$ cat src/rtl/streamer_job_sequencer.sv
// streamer_job_sequencer: runs a multi-block streaming job. For each block it
// pulses start to three sources and one sink, waits for all four done pulses,
// then advances every address by the stride.
//
// Ports:
//   clk_i, rst_i        clock and synchronous active-high reset
//   start_i, abort_i    job start / abort pulses
//   src_base_i          three packed source base addresses (text, key, rc)
//   sink_base_i         sink base address
//   stride_i            byte increment applied to every address per block
//   len_i, nblocks_i    words per block, blocks per job
//   src_req_start_o     per-source start pulse
//   sink_req_start_o    sink start pulse
//   src_addr_o          current packed source addresses
//   sink_addr_o         current sink address
//   trans_size_o        latched words per block
//   src_done_i          per-source done pulses
//   sink_done_i         sink done pulse
//   streamer_clear_o    streamer clear pulse
//   busy_o, done_o      job in progress / job-complete pulse
//   blk_cnt_o           blocks completed in the current or last job
module streamer_job_sequencer #(
    parameter int ADDR_W = 32,
    parameter int LEN_W  = 16,
    parameter int CNT_W  = 16
) (
    input  logic                  clk_i,
    input  logic                  rst_i,
    input  logic                  start_i,
    input  logic                  abort_i,
    input  logic [3*ADDR_W-1:0]   src_base_i,
    input  logic [ADDR_W-1:0]     sink_base_i,
    input  logic [ADDR_W-1:0]     stride_i,
    input  logic [LEN_W-1:0]      len_i,
    input  logic [CNT_W-1:0]      nblocks_i,
    output logic [2:0]            src_req_start_o,
    output logic                  sink_req_start_o,
    output logic [3*ADDR_W-1:0]   src_addr_o,
    output logic [ADDR_W-1:0]     sink_addr_o,
    output logic [LEN_W-1:0]      trans_size_o,
    input  logic [2:0]            src_done_i,
    input  logic                  sink_done_i,
    output logic                  streamer_clear_o,
    output logic                  busy_o,
    output logic                  done_o,
    output logic [CNT_W-1:0]      blk_cnt_o
);
    localparam logic [2:0] S_IDLE  = 3'd0;
    localparam logic [2:0] S_CLEAR = 3'd1;
    localparam logic [2:0] S_START = 3'd2;
    localparam logic [2:0] S_WAIT  = 3'd3;
    localparam logic [2:0] S_NEXT  = 3'd4;
    localparam logic [2:0] S_DONE  = 3'd5;
    localparam logic [2:0] S_ABORT = 3'd6;

    logic [2:0]          state_q, state_d;
    logic [3*ADDR_W-1:0] src_q, src_d;
    logic [ADDR_W-1:0]   sink_q, sink_d;
    logic [ADDR_W-1:0]   stride_q, stride_d;
    logic [LEN_W-1:0]    len_q, len_d;
    logic [CNT_W-1:0]    nblk_q, nblk_d;
    logic [CNT_W-1:0]    cnt_q, cnt_d;
    logic [3:0]          sticky_q, sticky_d;
    logic [CNT_W-1:0]    cnt_inc;

    assign cnt_inc = cnt_q + CNT_W'(1);

    always_comb begin
        state_d  = state_q;
        src_d    = src_q;
        sink_d   = sink_q;
        stride_d = stride_q;
        len_d    = len_q;
        nblk_d   = nblk_q;
        cnt_d    = cnt_q;
        sticky_d = sticky_q;
        if (state_q == S_IDLE) begin
            // start outranks a simultaneous abort because abort is only honoured when busy
            if (start_i) begin
                src_d    = src_base_i;
                sink_d   = sink_base_i;
                stride_d = stride_i;
                len_d    = len_i;
                nblk_d   = nblocks_i;
                cnt_d    = '0;
                state_d  = (nblocks_i == '0) ? S_DONE : S_CLEAR;
            end
        end else if (abort_i && state_q != S_ABORT) begin
            state_d = S_ABORT;
        end else begin
            case (state_q)
                S_CLEAR: state_d = S_START;
                S_START: begin
                    // dones seen while requests launch belong to no block
                    sticky_d = '0;
                    state_d  = S_WAIT;
                end
                S_WAIT: begin
                    sticky_d = sticky_q | {sink_done_i, src_done_i};
                    state_d  = (&sticky_d) ? S_NEXT : S_WAIT;
                end
                S_NEXT: begin
                    cnt_d  = cnt_inc;
                    sink_d = sink_q + stride_q;
                    for (int k = 0; k < 3; k++)
                        src_d[k*ADDR_W +: ADDR_W] = src_q[k*ADDR_W +: ADDR_W] + stride_q;
                    state_d = (cnt_inc == nblk_q) ? S_DONE : S_START;
                end
                default: state_d = S_IDLE;
            endcase
        end
    end

    always_ff @(posedge clk_i) begin
        if (rst_i) begin
            state_q  <= S_IDLE;
            src_q    <= '0;
            sink_q   <= '0;
            stride_q <= '0;
            len_q    <= '0;
            nblk_q   <= '0;
            cnt_q    <= '0;
            sticky_q <= '0;
        end else begin
            state_q  <= state_d;
            src_q    <= src_d;
            sink_q   <= sink_d;
            stride_q <= stride_d;
            len_q    <= len_d;
            nblk_q   <= nblk_d;
            cnt_q    <= cnt_d;
            sticky_q <= sticky_d;
        end
    end

    assign src_req_start_o  = {3{state_q == S_START}};
    assign sink_req_start_o = state_q == S_START;
    assign streamer_clear_o = state_q == S_CLEAR || state_q == S_ABORT;
    assign busy_o           = state_q != S_IDLE;
    assign done_o           = state_q == S_DONE;
    assign src_addr_o       = src_q;
    assign sink_addr_o      = sink_q;
    assign trans_size_o     = len_q;
    assign blk_cnt_o        = cnt_q;
endmodule

$ cat config.mk
export PLATFORM = asap7
export DESIGN_NAME = streamer_job_sequencer
export DESIGN_NICKNAME = d
export VERILOG_FILES = /design/src/rtl/streamer_job_sequencer.sv
export SDC_FILE = /design/constraint.sdc
export NUM_CORES = 1
export LEC_CHECK = 0
export CAP_MARGIN = 15
export CORE_MARGIN = 2
export CORE_UTILIZATION = 40
export CORNER = TC
export CTS_CLUSTER_DIAMETER = 20
export DETAILED_ROUTE_END_ITERATION = 6
export DONT_BUFFER_PORTS = 1
export PLACE_DENSITY = 0.59
export SYNTH_ARGS = -nofsm -noshare
export SYNTH_HDL_FRONTEND = slang
export SYNTH_SLANG_ARGS = --single-unit
export TNS_END_PERCENT = 5
$ cat constraint.sdc
# times in ps, capacitances in fF
create_clock -name clk_i -period 1340 [get_ports clk_i]
set_input_delay 268 -clock clk_i [delete_from_list [all_inputs] [get_ports clk_i]]
set_output_delay 268 -clock clk_i [all_outputs]
set_load 10 [all_outputs]
# After elaboration in Yosys (flattened, before gate mapping)
# Cells that the tools add are included.
[totals] ramBits=0 n_memories=0 input_bits=200 rom_bits=0 ff_bits=215 latch_bits=0
[classes] n_mux=20 add_sub_neg=5 n_div=0 n_lt_le_gt_ge=0 eq_ne=10 n_reduce_logical=11 bitwise_logic=3 shift=0 n_mul=0
[ops] cell="2-to-1 mux 96 bit" count=4
[ops] cell="adder 32 bit" count=4
[ops] cell="2-to-1 mux 32 bit" count=4
[ops] cell="2-to-1 mux 16 bit" count=4
[ops] cell="2-to-1 mux 3 bit" count=6
[ops] cell="adder 16 x 1 -> 16 bit (second input constant)" count=1
[ops] cell="equality test 16 bit" count=1
[ops] cell="zero test 16 bit" count=1
[ops] cell="case mux 3 bit (4 select lines)" count=1
[ops] cell="equality test 3 bit (second input constant)" count=3
[ops] cell="case mux 4 bit (2 select lines)" count=1
[ops] cell="equality test 3 x 2 -> 1 bit (second input constant)" count=2
[ops] cell="AND reduction 3 bit" count=2
[ops] cell="inequality test 2 bit (second input constant)" count=2
[ops] cell="bitwise OR 4 bit" count=1
[ops] cell="AND reduction 4 bit" count=1
[ops] cell="nonzero test 2 bit" count=2
[ops] cell="equality test 3 x 1 -> 1 bit (second input constant)" count=1
[ops] cell="zero test 3 bit" count=1
[ops] cell="inequality test 3 bit (second input constant)" count=1
[ops] cell="nonzero test 3 bit" count=1
[ops] cell="inverter 1 bit" count=2
[ops] cell="AND reduction 2 bit" count=1
[ops] cell="logical AND 1 bit" count=1
[ops] cell="logical OR 1 bit" count=1

# Logic depth before layout (Yosys ltp)
# Gate-level depths: netlist of run 1.
[logic_depth] ltp_word=6 ltp_mapped=12 depth_no_buf=11

# Worst setup path after synthesis of run 1
# Ideal clock, no wire load.
[synth_path] path_kind="input -> register" from="input abort_i" to="register src_q[1] (netlist: src_addr_o[1])" cell_stages=8 path_buffers=4 t_required_ps=1319.5 setup_time_ps=20.5 setup_slack_ps=840.1 t_arrival_ps=479.3 path_cell_list="INVx1 > AND3x1 > BUFx2 > AO21x1 > BUFx2 > BUFx2 > BUFx2 > OA211x2"
[synth_via] elab_chain_len=3
[synth_lines] item="from (decl)" line="30" text="input logic abort_i,"
[synth_lines] item="logical AND 1 bit" line="88" text="end else if (abort_i && state_q != S_ABORT) begin"
[synth_lines] item="inequality test 2 bit (no source line)"
[synth_lines] item="AND reduction 3 bit (no source line)"
[synth_lines] item="to (signal assigned)" line="126" text="src_q <= src_d;"
[synth_lines] item="to (decl)" line="57" text="logic [3*ADDR_W-1:0] src_q, src_d;"
# No other way between the ends.
# A chain may end at the register's enable or synchronous reset.

# Final worst setup path of run 1
[layout_path] from="input start_i" to="register sink_q[24] (netlist: sink_addr_o[24])"
[layout_via] elab_chain_len=2
[layout_lines] item="from (decl)" line="29" text="input logic start_i,"
[layout_lines] item="inequality test 2 bit (no source line)"
[layout_lines] item="AND reduction 3 bit (no source line)"
[layout_lines] item="to (signal assigned)" line="127" text="sink_q <= sink_d;"
[layout_lines] item="to (decl)" line="58" text="logic [ADDR_W-1:0] sink_q, sink_d;"
# No other way between the ends.

==> metrics.md, run 1 <==
| Metric | Value |
|---|---|
| Total track usage | 9.940% |
| Simple-gate area share of the yosys netlist | 20.36% |
| Synth Instances | 2286 |
| H-tree depth | 1 |
| Worst EP required | 1410 ps |
| Number of global-route vias before repair | 17.97k |
| Full die area | 924.8 um^2 |
| Total grt overflow | 0 |
| Top Family by Delay on Critical Path | simple AND/OR/NAND/NOR gates |
| Combinational family with the most area after synthesis | compound AO/OA/AOI/OAI gates |
| Syn Nets | 2490 |
| M4 wire length | 1175 um |
| Share of cells above drive strength 1 | 50.02% |
| Avg Vias per Cell | 8.590 |
| 1st-pass router iterations | 4 |
| Clock slew at the register clock pins of the worst setup and hold paths | 15 ps |
| Crit path from | start_i |
| CP startpoint kind | input pin |
| Max-cap violations | 0 |
| Area fraction in compound gates after synthesis | 26.74% |
| Initial Util | 40.43% |
| I/O pin count | 367 |
| Final worst hold slack | 62.39 ps |
| Clock Latency Late Sink | 91 ps |
| # clock sinks | 215 |
| Crit path arrival time | 709 ps |
| M2 WL | 2958 um |
| Fillers | 3325 |
| CTS tree | done |
| Synth Register Bits | 215 |
| Row count | 97 |
| Minimum clock period | 639.2 ps |
| Max Clk Rate | 1.564 GHz |
| Syn. warnings | 1 |
| Routed vias | 20.57k |
| Critical-path cell list | NAND2x1 > AND2x2 > BUFx3 > OR3x1 > OA211x2 > OA21x2 |
| Worst Skew | 10.03 ps |
| Netlist cell types | 39 |
| P&R area growth vs syn | 0.7419% |
| Unrepaired setup endpoints after global routing | false |
| Share of the synthesized area in the top cell type | 22.47% |
| CP Buf/Inv Count | 1 |
| Drt first-iter violations | 549 |
| WL per Instance | 3.399 um |
| Post-synthesis xor/xnor area fraction | 16.21% |
| # diodes | 0 |
| First-pass GRT wire length | 11540 um |
| Top_reg_cell synth | DFFHQNx1 |
| Final ANT Viol Nets | 0 |
| Fin crit share | 47.70% |
| Slew Limit Fails | 0 |
| Die H | 30.41 um |
| Total Wirelength | 8138 um |
| DRC | 0 |
| Post-layout power | 1.841 mW |
| WL M3 | 3579 um |
| CTS hold repair buffers | 0 |
| Min-delay worst type | reg -> reg |
| Port bufs | 0 |
| Synth top area cells | DFFHQNx1 22%, XNOR2x2 9.4%, OA211x2 8.5% |
| Leakage | 256.4 nW |
| VDD IR max | 2.113 mV |
| RePlAce Congestion | 0.5831 |
| Avg Cell Area, Syn | 0.1221 um^2 |
| Post-CTS setup buffers | 0 |
| Crit path capture type | flip-flop |
| CTS Root Cell | BUFx8 |
| Yosys top cell by area | DFFHQNx1 |
| Max_slew headroom | 15.71% |
| Final hold violation count | 0 |
| CP max stage delay | 101 ps |
| Core Region | 690.2 um^2 |
| Max clock buf depth | 3 |
| CTS Buf Count | 16 |
| DIE WIDTH | 30.41 um |
| Critical-path top delay cell | AND2x2 |
| Resized Gates After CTS | 0 |
| Worst R2R Start | state_q[2] |
| Async set or reset register ratio after synthesis | 0% |
| TNS Setup | 0 ps |
| Final #Nets | 2347 |
| Syn Std Cell Area | 279.0 um^2 |
| Pwr/cell area | 6550 mW/mm^2 |
| Pin count of the biggest net entering global routing | 122 |
| Outcome | complete, no violations |
| Slew @ Worst Pin | 269.7 ps |
| Worst-path fanout max | 60 |
| Adder-cell share of the synthesized area | 6.406% |
| Setup violations, final | 0 |
| Sequential-to-total area share from yosys stat | 22.47% |
| Post-DP HPWL | 6173 um |
| Post-layout util | 40.73% |
| Hold wc startpoint | sticky_q[1] |
| WS Path Type | in -> reg |
[path summary, 6_finish.rpt]
| path | to | slack [ps] | cells after the start |
|---|---|---|---|
| setup / recovery | sink_addr_o[24] | 701 | 6 |
| hold reg to reg | sticky_q[1] | 62 | 3 |
| hold / removal | sticky_q[1] | 62 | 3 |
| setup reg to reg | sink_addr_o[24] | 747 | 9 |
[layer usage]
| layer | track usage (%) | vias to the layer above | share of wire, % |
|---|---|---|---|
| M7 | 0 | - | 0 |
| M6 | 0 | 0 | 0 |
| M5 | 3.023 | 0 | 5.2 |
| M4 | 6.031 | 246 | 14 |
| M3 | 18.58 | 1276 | 44 |
| M2 | 21.28 | 11420 | 36 |
| M1 | - | 7621 | - |
[cell type report]
class | count | area (um^2) | area share [%]
Multi-Input combinational cell | 1691 | 194.6 | 69.21
Clock inverter | 4 | 0.3208 | 0.1141
Sequential cell | 215 | 62.69 | 22.30
Clock buffer | 22 | 5.555 | 1.976
Timing Repair Buffer | 13 | 1.779 | 0.6328
Tap cell | 243 | 7.086 | 2.521
Inverter | 206 | 9.113 | 3.242
[metrics by stage]
step                      instances  setup slack (ps)  area, um^2
after floorplan                2286             840.1       279.0
after global placement         2366             647.7       274.6
after detailed placement       2368             641.8       275.2
after CTS                      2394             735.1       281.1
after global routing           2394             694.5       281.1
final                          2394             700.8       281.1
[worst register-to-register path, stage delays in order, from the launching register on]
cell	delay, ps
DFFHQNx1	79
INVx1	44
NAND2x1	19
OR3x1	34
BUFx6f	36
AND2x2	133
BUFx3	99
OR3x1	83
OA211x2	37
OA21x2	21
[cell usage in the layout (no fill, tap or decap), types with 3 or more instances in the layout]
cell and instances:
OR3x1 101, AND4x1 13, OA22x2 20, AND3x1 37, OR5x1 10, NOR2x1 57, INVx1 203, AO22x1 3
NAND2x1 152, FAx1 4, XNOR2x2 163, AOI21x1 26, AO21x1 96, XOR2x2 118, OR4x1 32, OR2x2 100
BUFx8 3, BUFx2 3, OAI22x1 6, BUFx6f 4, AND2x2 122, OA222x2 6, AOI211x1 16, OA211x2 203
INVx3 3, NAND3x1 7, AO221x1 53, DFFHQNx1 215, MAJx2 130, BUFx3 7, OA31x2 5, BUFx16f 15
OAI21x1 34, OA21x2 163, AOI22x1 5
[sequential cells by signal (all words and copies together) (netlist names)]
register      cells
blk_cnt_o        16
nblk_q           16
sink_addr_o      32
src_addr_o       96
state_q           3
sticky_q          4
stride_q         32
trans_size_o     16
[where the power goes]
| part | switching [mW] | total [mW] | internal, mW |
|---|---|---|---|
| clock | 0.0767 | 0.164 | 0.0871 |
| combinational | 0.685 | 1.21 | 0.529 |
| sequential | 0.141 | 0.464 | 0.323 |
[cell families after synthesis]
| family | after synthesis |
|---|---|
| compound gates | 643 |
| simple gates | 632 |
| buf+inv | 380 |
| xor+xnor | 282 |
| flops | 215 |
| fa+ha+maj | 134 |
[synthesized netlist by cell type (2+ instances only)]
master,instances
AND2x2,122
AND3x1,37
AND4x1,13
AO21x1,97
AO221x1,53
AO22x1,3
AOI211x1,16
AOI21x1,26
AOI221x1,2
AOI22x1,5
BUFx2,172
DFFHQNx1,215
FAx1,4
INVx1,205
MAJx2,130
NAND2x1,152
NAND3x1,7
NOR2x1,57
OA211x2,203
OA21x2,163
OA221x2,2
OA222x2,6
OA22x2,20
OA31x2,5
OAI21x1,34
OAI22x1,6
OR2x2,100
OR3x1,101
OR4x1,32
OR5x1,10
XNOR2x2,163
XOR2x2,118
No activity file was read; power rests on OpenSTA's default activity.
==> run 2, diff against run 1 <==
--- a/config.mk
+++ b/config.mk
@@ -12,7 +12,7 @@
 export CTS_CLUSTER_DIAMETER = 20
 export DETAILED_ROUTE_END_ITERATION = 6
 export DONT_BUFFER_PORTS = 1
-export PLACE_DENSITY = 0.59
+export PLACE_DENSITY = 0.61
 export SYNTH_ARGS = -nofsm -noshare
 export SYNTH_HDL_FRONTEND = slang
 export SYNTH_SLANG_ARGS = --single-unit
==> constraint.sdc (replaced) <==
# times in ps, capacitances in fF
create_clock -name clk_i -period 555 [get_ports clk_i]
set_input_delay 111 -clock clk_i [delete_from_list [all_inputs] [get_ports clk_i]]
set_output_delay 111 -clock clk_i [all_outputs]
set_load 10 [all_outputs]
==> run 2 against run 1 <==
Clock skew down 1.6 ps. Hold slack worse by 36 ps. Count of clock-buffer cells in the layout rose by 5. Cell area increased by 1.2%. Clock power grew to 2.6 times the previous value. Largest cell class unchanged.
==> metrics.md, run 2 (synthesis results as in run 1) <==
| Metric | Value |
|---|---|
| Number of global-route vias before repair | 18.26k |
| Max-cap violations | 0 |
| Worst EP required | 444 ps |
| Pre-CTS setup slack | 88.93 ps |
| Pwr/cell area | 15850 mW/mm^2 |
| CTS hold repair buffers | 0 |
| DRC | 0 |
| Max Clk Rate | 2.114 GHz |
| Fillers | 3398 |
| I/O pin count | 367 |
| Clock Latency Late Sink | 88 ps |
| Most frequent cells in the layout | 215 x DFFHQNx1, 203 x INVx1, 203 x OA211x2 |
| Final hold violation count | 0 |
| Drt first-iter violations | 465 |
| Slew @ Worst Pin | 280.0 ps |
| Most common library cell in the layout ignoring fill and taps | DFFHQNx1 |
| Clock slew at the register clock pins of the worst setup and hold paths | 15 ps |
| Final worst hold slack | 26.37 ps |
| R2r endpoint | sink_addr_o[30] |
| H-tree depth | 1 |
| M2 WL | 3000 um |
| Total track usage | 10.07% |
| Outcome | complete, no violations |
| Resized Gates After CTS | 0 |
| Pin count of the biggest net entering global routing | 152 |
| Leakage | 262.3 nW |
| Port bufs | 0 |
| Unrepaired setup endpoints after global routing | false |
| Worst Hold Endpoint | blk_cnt_o[11] |
| DIE WIDTH | 30.41 um |
| Hold Path Depth | 1 |
| CTS tree | done |
| First-pass GRT wire length | 11650 um |
| Post-layout util | 41.24% |
| Core Region | 690.2 um^2 |
| Row count | 97 |
| Reg2Reg Depth | 12 |
| Full die area | 924.8 um^2 |
| Total grt overflow | 0 |
| Crit path from | state_q[0] |
| Crit path capture type | output port |
| Max clock buf depth | 3 |
| Worst-path fanout max | 51 |
| WS Path Type | reg -> out |
| Final ANT Viol Nets | 0 |
| P&R area growth vs syn | 1.996% |
| Final worst slack | 81.91 ps |
| Slew Limit Fails | 0 |
| Max reg flops | 96 |
| WL M3 | 3502 um |
| Setup violations, final | 0 |
| Post-DP HPWL | 6322 um |
| 1st-pass router iterations | 4 |
| TNS Setup | 0 ps |
| CTS Root Cell | BUFx8 |
| Flop2flop setup slack | 87 ps |
| Initial Util | 40.43% |
| # clock sinks | 215 |
| Hold wc startpoint | rst_i |
| Worst Skew | 8.386 ps |
| Routed vias | 20.71k |
| VDD IR max | 6.319 mV |
| Minimum clock period | 473.1 ps |
| Avg Vias per Cell | 8.547 |
| Final #Nets | 2374 |
| Crit path arrival time | 362 ps |
| RePlAce Congestion | 0.5811 |
| Min-delay worst type | in -> reg |
| Die H | 30.41 um |
| Share of cells above drive strength 1 | 50.69% |
| Total Wirelength | 8221 um |
| Post-CTS setup buffers | 0 |
| Max_slew headroom | 12.52% |
| CTS Buf Count | 16 |
| M4 wire length | 1204 um |
| # diodes | 0 |
| Fin crit share | 85.24% |
| CP startpoint kind | flip-flop |
| WL per Instance | 3.393 um |
| Worst R2R Start | stride_q[0] |
==> run 2: cell count changes in the layout (fill, tap and decap cells not counted), sizes merged <==
cell  before  now
INV      210  207
BUF       35   67
==> run 2: report_power, final <==
| part | total [mW] | internal [mW] | switching [mW] |
|---|---|---|---|
| combinational | 3.00 | 1.30 | 1.70 |
| clock | 0.428 | 0.244 | 0.184 |
| sequential | 1.09 | 0.780 | 0.307 |
| total | 4.51 | 2.32 | 2.19 |
==> run 2: area by class of cell <==
class | count | area (um^2) | area share, %
well taps | 243 | 7.086 | 2.490
flip-flops and latches | 215 | 62.69 | 22.03
clock buffers | 27 | 6.532 | 2.295
clock inverters | 1 | 0.07290 | 0.02561
repair buffers | 40 | 4.549 | 1.598
multi-input cells | 1691 | 194.6 | 68.36
inverters | 206 | 9.113 | 3.202
==> run 2: through the flow <==
stage | cells | total power [mW] | cell area, um^2
after floorplan | 2286 | 3.807 | 279.0
after global placement | 2394 | 4.076 | 277.6
after detailed placement | 2394 | 4.092 | 277.6
after CTS | 2422 | 4.517 | 284.2
after global routing | 2423 | 4.663 | 284.6
final | 2423 | 4.511 | 284.6
==> run 2: worst max path at each step <==
stage / end / slack (ps) / depth (start not counted)
floorplan: src_addr_o[60] / 93 / 12
global placement: src_addr_o[60] / 94 / 11
detailed placement: sink_addr_o[30] / 89 / 12
CTS: busy_o / 85 / 4
global route: busy_o / 69 / 4
finish: busy_o / 82 / 4
==> run 2: critical path, cell delays in order (launching register included) <==
cell	delay, ps
DFFHQNx1	85
AND3x1	48
BUFx3	56
INVx4	16
BUFx6f	34
==> run 2: layer usage <==
metal,share of wire (%),vias up,global-route usage (%)
M5,6.2,8,3.611
M1,-,7678,-
M7,0,-,0
M3,43,1275,18.32
M2,36,11490,21.47
M6,0.012,0,0
M4,15,257,6.348
==> run 3, diff against run 2 <==
--- a/config.mk
+++ b/config.mk
@@ -5,6 +5,7 @@
 export SDC_FILE = /design/constraint.sdc
 export NUM_CORES = 1
 export LEC_CHECK = 0
+export ABC_AREA = 1
 export CAP_MARGIN = 15
 export CORE_MARGIN = 2
 export CORE_UTILIZATION = 40
==> run 3 against run 2 <==
Die area is 7.7% higher. Wire length is 6.4% higher. Maximum frequency is 5.5% lower. Synthesized cell count is 20% higher. First-iteration DRC count is 15% lower. Sequential share of layout area is 1.7 points lower. Utilization hardly changed. Hold slack worse by 0.97 ps. Flip-flop and latch count stayed put. Count of clock-buffer cells in the layout is 4 lower. Register-to-register slack worse by 32 ps. Critical endpoint is now src_addr_o[62].
==> metrics.md, run 3 <==
| Metric | Value |
|---|---|
| Outcome | complete, no violations |
| Final instance area | 308.8 um^2 |
| Routed vias | 22.69k |
| Register Area | 62.69 um^2 |
| Switch share | 55.44% |
| Synth Instances | 2733 |
| Most frequent cells in the layout | 344 x INVx1, 327 x AOI21x1, 322 x AO21x1 |
| Worst Skew | 11.84 ps |
| Top_reg_cell synth | DFFHQNx1 |
| TNS Setup | 0 ps |
| Fin crit share | 90.17% |
| GRT M3 Usage | 19.04% |
| GRT M2 Usage | 22.37% |
| Netlist cell types | 44 |
| Slew Limit Fails | 0 |
| Worst R2R Start | state_q[1] |
| Die H | 31.56 um |
| Worst EP required | 625 ps |
| I/O pin count | 367 |
| Number of global-route vias before repair | 20.52k |
| Grt peak-use layer | M2 |
| Most frequent cells after synthesis | 346 x INVx1, 327 x AOI21x1, 322 x AO21x1 |
| Worst-path fanout max | 82 |
| RePlAce Congestion | 0.6165 |
| Total track usage | 10.13% |
| Synth top area cells | DFFHQNx1 21%, AOI21x1 13%, AO21x1 9.3% |
| Drt first-iter violations | 394 |
| Critical-path top delay cell | DFFHQNx1 |
| # clock sinks | 215 |
| Cell internal pwr | 2.164 mW |
| Crit path capture type | flip-flop |
| DRC | 0 |
| Clk pwr share | 8.3% |
| Max-cap violations | 0 |
| Max_slew headroom | 25.93% |
| Max reg flops | 96 |
| Syn Nets | 2937 |
| Pwr/cell area | 15730 mW/mm^2 |
| CP startpoint kind | flip-flop |
| Post-layout power | 4.856 mW |
| Setup violations, final | 0 |
| P&R area growth vs syn | 1.675% |
| Most common library cell in the layout ignoring fill and taps | INVx1 |
| Max clock buf depth | 3 |
| First-pass GRT wire length | 12610 um |
| Post-layout util | 41.20% |
| Flop2flop setup slack | 55 ps |
| Placed Instance Area | 301.5 um^2 |
| DIE WIDTH | 31.56 um |
| CTS Root Cell | BUFx8 |
| Minimum clock period | 500.5 ps |
| Avg Vias per Cell | 7.826 |
| Worst Hold Endpoint | sink_addr_o[8] |
| Fillers | 3871 |
| CTS Buf Count | 16 |
| Hold wc startpoint | sink_base_i[8] |
| Avg Cell Area, Syn | 0.1111 um^2 |
| Syn. warnings | 1 |
| Max Clk Rate | 1.998 GHz |
| WL per Instance | 3.019 um |
| Top Family by Delay on Critical Path | simple AND/OR/NAND/NOR gates |
| Final #Nets | 2841 |
| M4 Use GR | 5.032% |
| Final hold violation count | 0 |
| Total Wirelength | 8751 um |
| Most frequent cell after synthesis | INVx1 |
| VDD IR max | 7.366 mV |
| Share of cells above drive strength 1 | 26.80% |
| WS Path Type | reg -> reg |
| Combinational share of power | 68.6% |
| Seq pwr share | 23.1% |
| Pin count of the biggest net entering global routing | 135 |
| P_sw | 2.692 mW |
| H-tree depth | 1 |
| Initial Util | 40.52% |
| Sequential-to-total area share from yosys stat | 20.64% |
| Reg2Reg Depth | 9 |
| Yosys top cell by area | DFFHQNx1 |
| CTS hold repair buffers | 0 |
| CP max stage delay | 72 ps |
| # diodes | 0 |
| Slew @ Worst Pin | 237.0 ps |
| Resized Gates After CTS | 0 |
| Full die area | 995.7 um^2 |
| CP Buf/Inv Count | 3 |
| 1st-pass router iterations | 4 |
| Unrepaired setup endpoints after global routing | false |
| Async set or reset register ratio after synthesis | 0% |
| Total grt overflow | 0 |
| Hold Path Depth | 2 |
| Row count | 101 |
| Min-delay worst type | in -> reg |
| CTS tree | done |
| Synth Register Bits | 215 |
| Final ANT Viol Nets | 0 |
| Share of the synthesized area in the top cell type | 20.64% |
| Post-CTS setup buffers | 0 |
| Crit path arrival time | 570 ps |
| Critical-path cell list | AND2x2 > NAND2x1 > NOR2x1 > INVx2 > AND2x4 > BUFx10 > BUFx24 > AO21x1 > AOI21x1 |
| Clock Latency Late Sink | 92 ps |
| Post-DP HPWL | 7127 um |
| R2r endpoint | src_addr_o[62] |
| Port bufs | 0 |
| Clock slew at the register clock pins of the worst setup and hold paths | 17 ps |
| Syn Std Cell Area | 303.7 um^2 |
| Leakage | 273.1 nW |
| Core Region | 749.5 um^2 |
| Area of the multi-input gates | 212.1 um^2 |
run 3: cell types whose count changed after synthesis, sizes merged, moves of 101 or more:
cell | previous run | this run
XNOR2 | 164 | 24
AND2 | 122 | 223
INV | 206 | 378
OA211 | 203 | 69
NAND2 | 152 | 265
MAJ | 130 | 0
AO21 | 97 | 327
NOR2 | 57 | 234
AOI21 | 26 | 327
run 3: power by group through the flow:
stage	Sequential, mW	Clock (mW)	Combinational (mW)
detailed placement	1.14	0	3.31
finish	1.12	0.403	3.33
CTS	1.13	0.408	3.31
global route	1.14	0.423	3.47
floorplan	1.01	0	3.15
global placement	1.14	0	3.28
run 3: stage by stage:
| step | worst slack [ps] | std cells | hold slack, ps |
|---|---|---|---|
| 2_1_floorplan | 183.1 | 2733 | 56.75 |
| 4_1_cts | 115.6 | 2897 | 19.50 |
| 3_5_place_dp | 120.3 | 2870 | 60.84 |
| 3_3_place_gp | 132.5 | 2870 | 59.69 |
| 6_report | 54.55 | 2899 | 25.40 |
| 5_1_grt | 49.31 | 2899 | 20.07 |
run 3: cells by family after synthesis:
family	after synthesis	share of synthesized area, %
xor+xnor	152	8.065
compound gates	1029	36.35
buf+inv	509	9.519
simple gates	824	25.15
flops	215	20.64
fa+ha+maj	4	0.2688
run 3: final cells by class:
cell class / instances / share of cell area (%)
clock buffers: 23 / 1.813
clock inverters: 4 / 0.2833
inverters: 378 / 5.609
multi-input cells: 2009 / 68.69
flip-flops and latches: 215 / 20.30
well taps: 253 / 2.389
repair buffers: 17 / 0.9160
run 3: routing by layer:
layer / wire, um / vias to the layer above
M1: - / 8739
M3: 3859 / 1358
M7: 0 / -
M5: 495 / 6
M2: 3260 / 12360
M6: 0 / 0
M4: 1135 / 223
run 3: worst max path at each step:
stage | start | endpoint | cells past startpoint
5_1_grt | state_q[1] | src_addr_o[59] | 9
2_1_floorplan | src_addr_o[32] | src_addr_o[62] | 13
6_report | state_q[1] | src_addr_o[62] | 9
3_3_place_gp | state_q[2] | src_addr_o[26] | 8
3_5_place_dp | state_q[2] | blk_cnt_o[9] | 8
4_1_cts | state_q[2] | src_addr_o[15] | 8
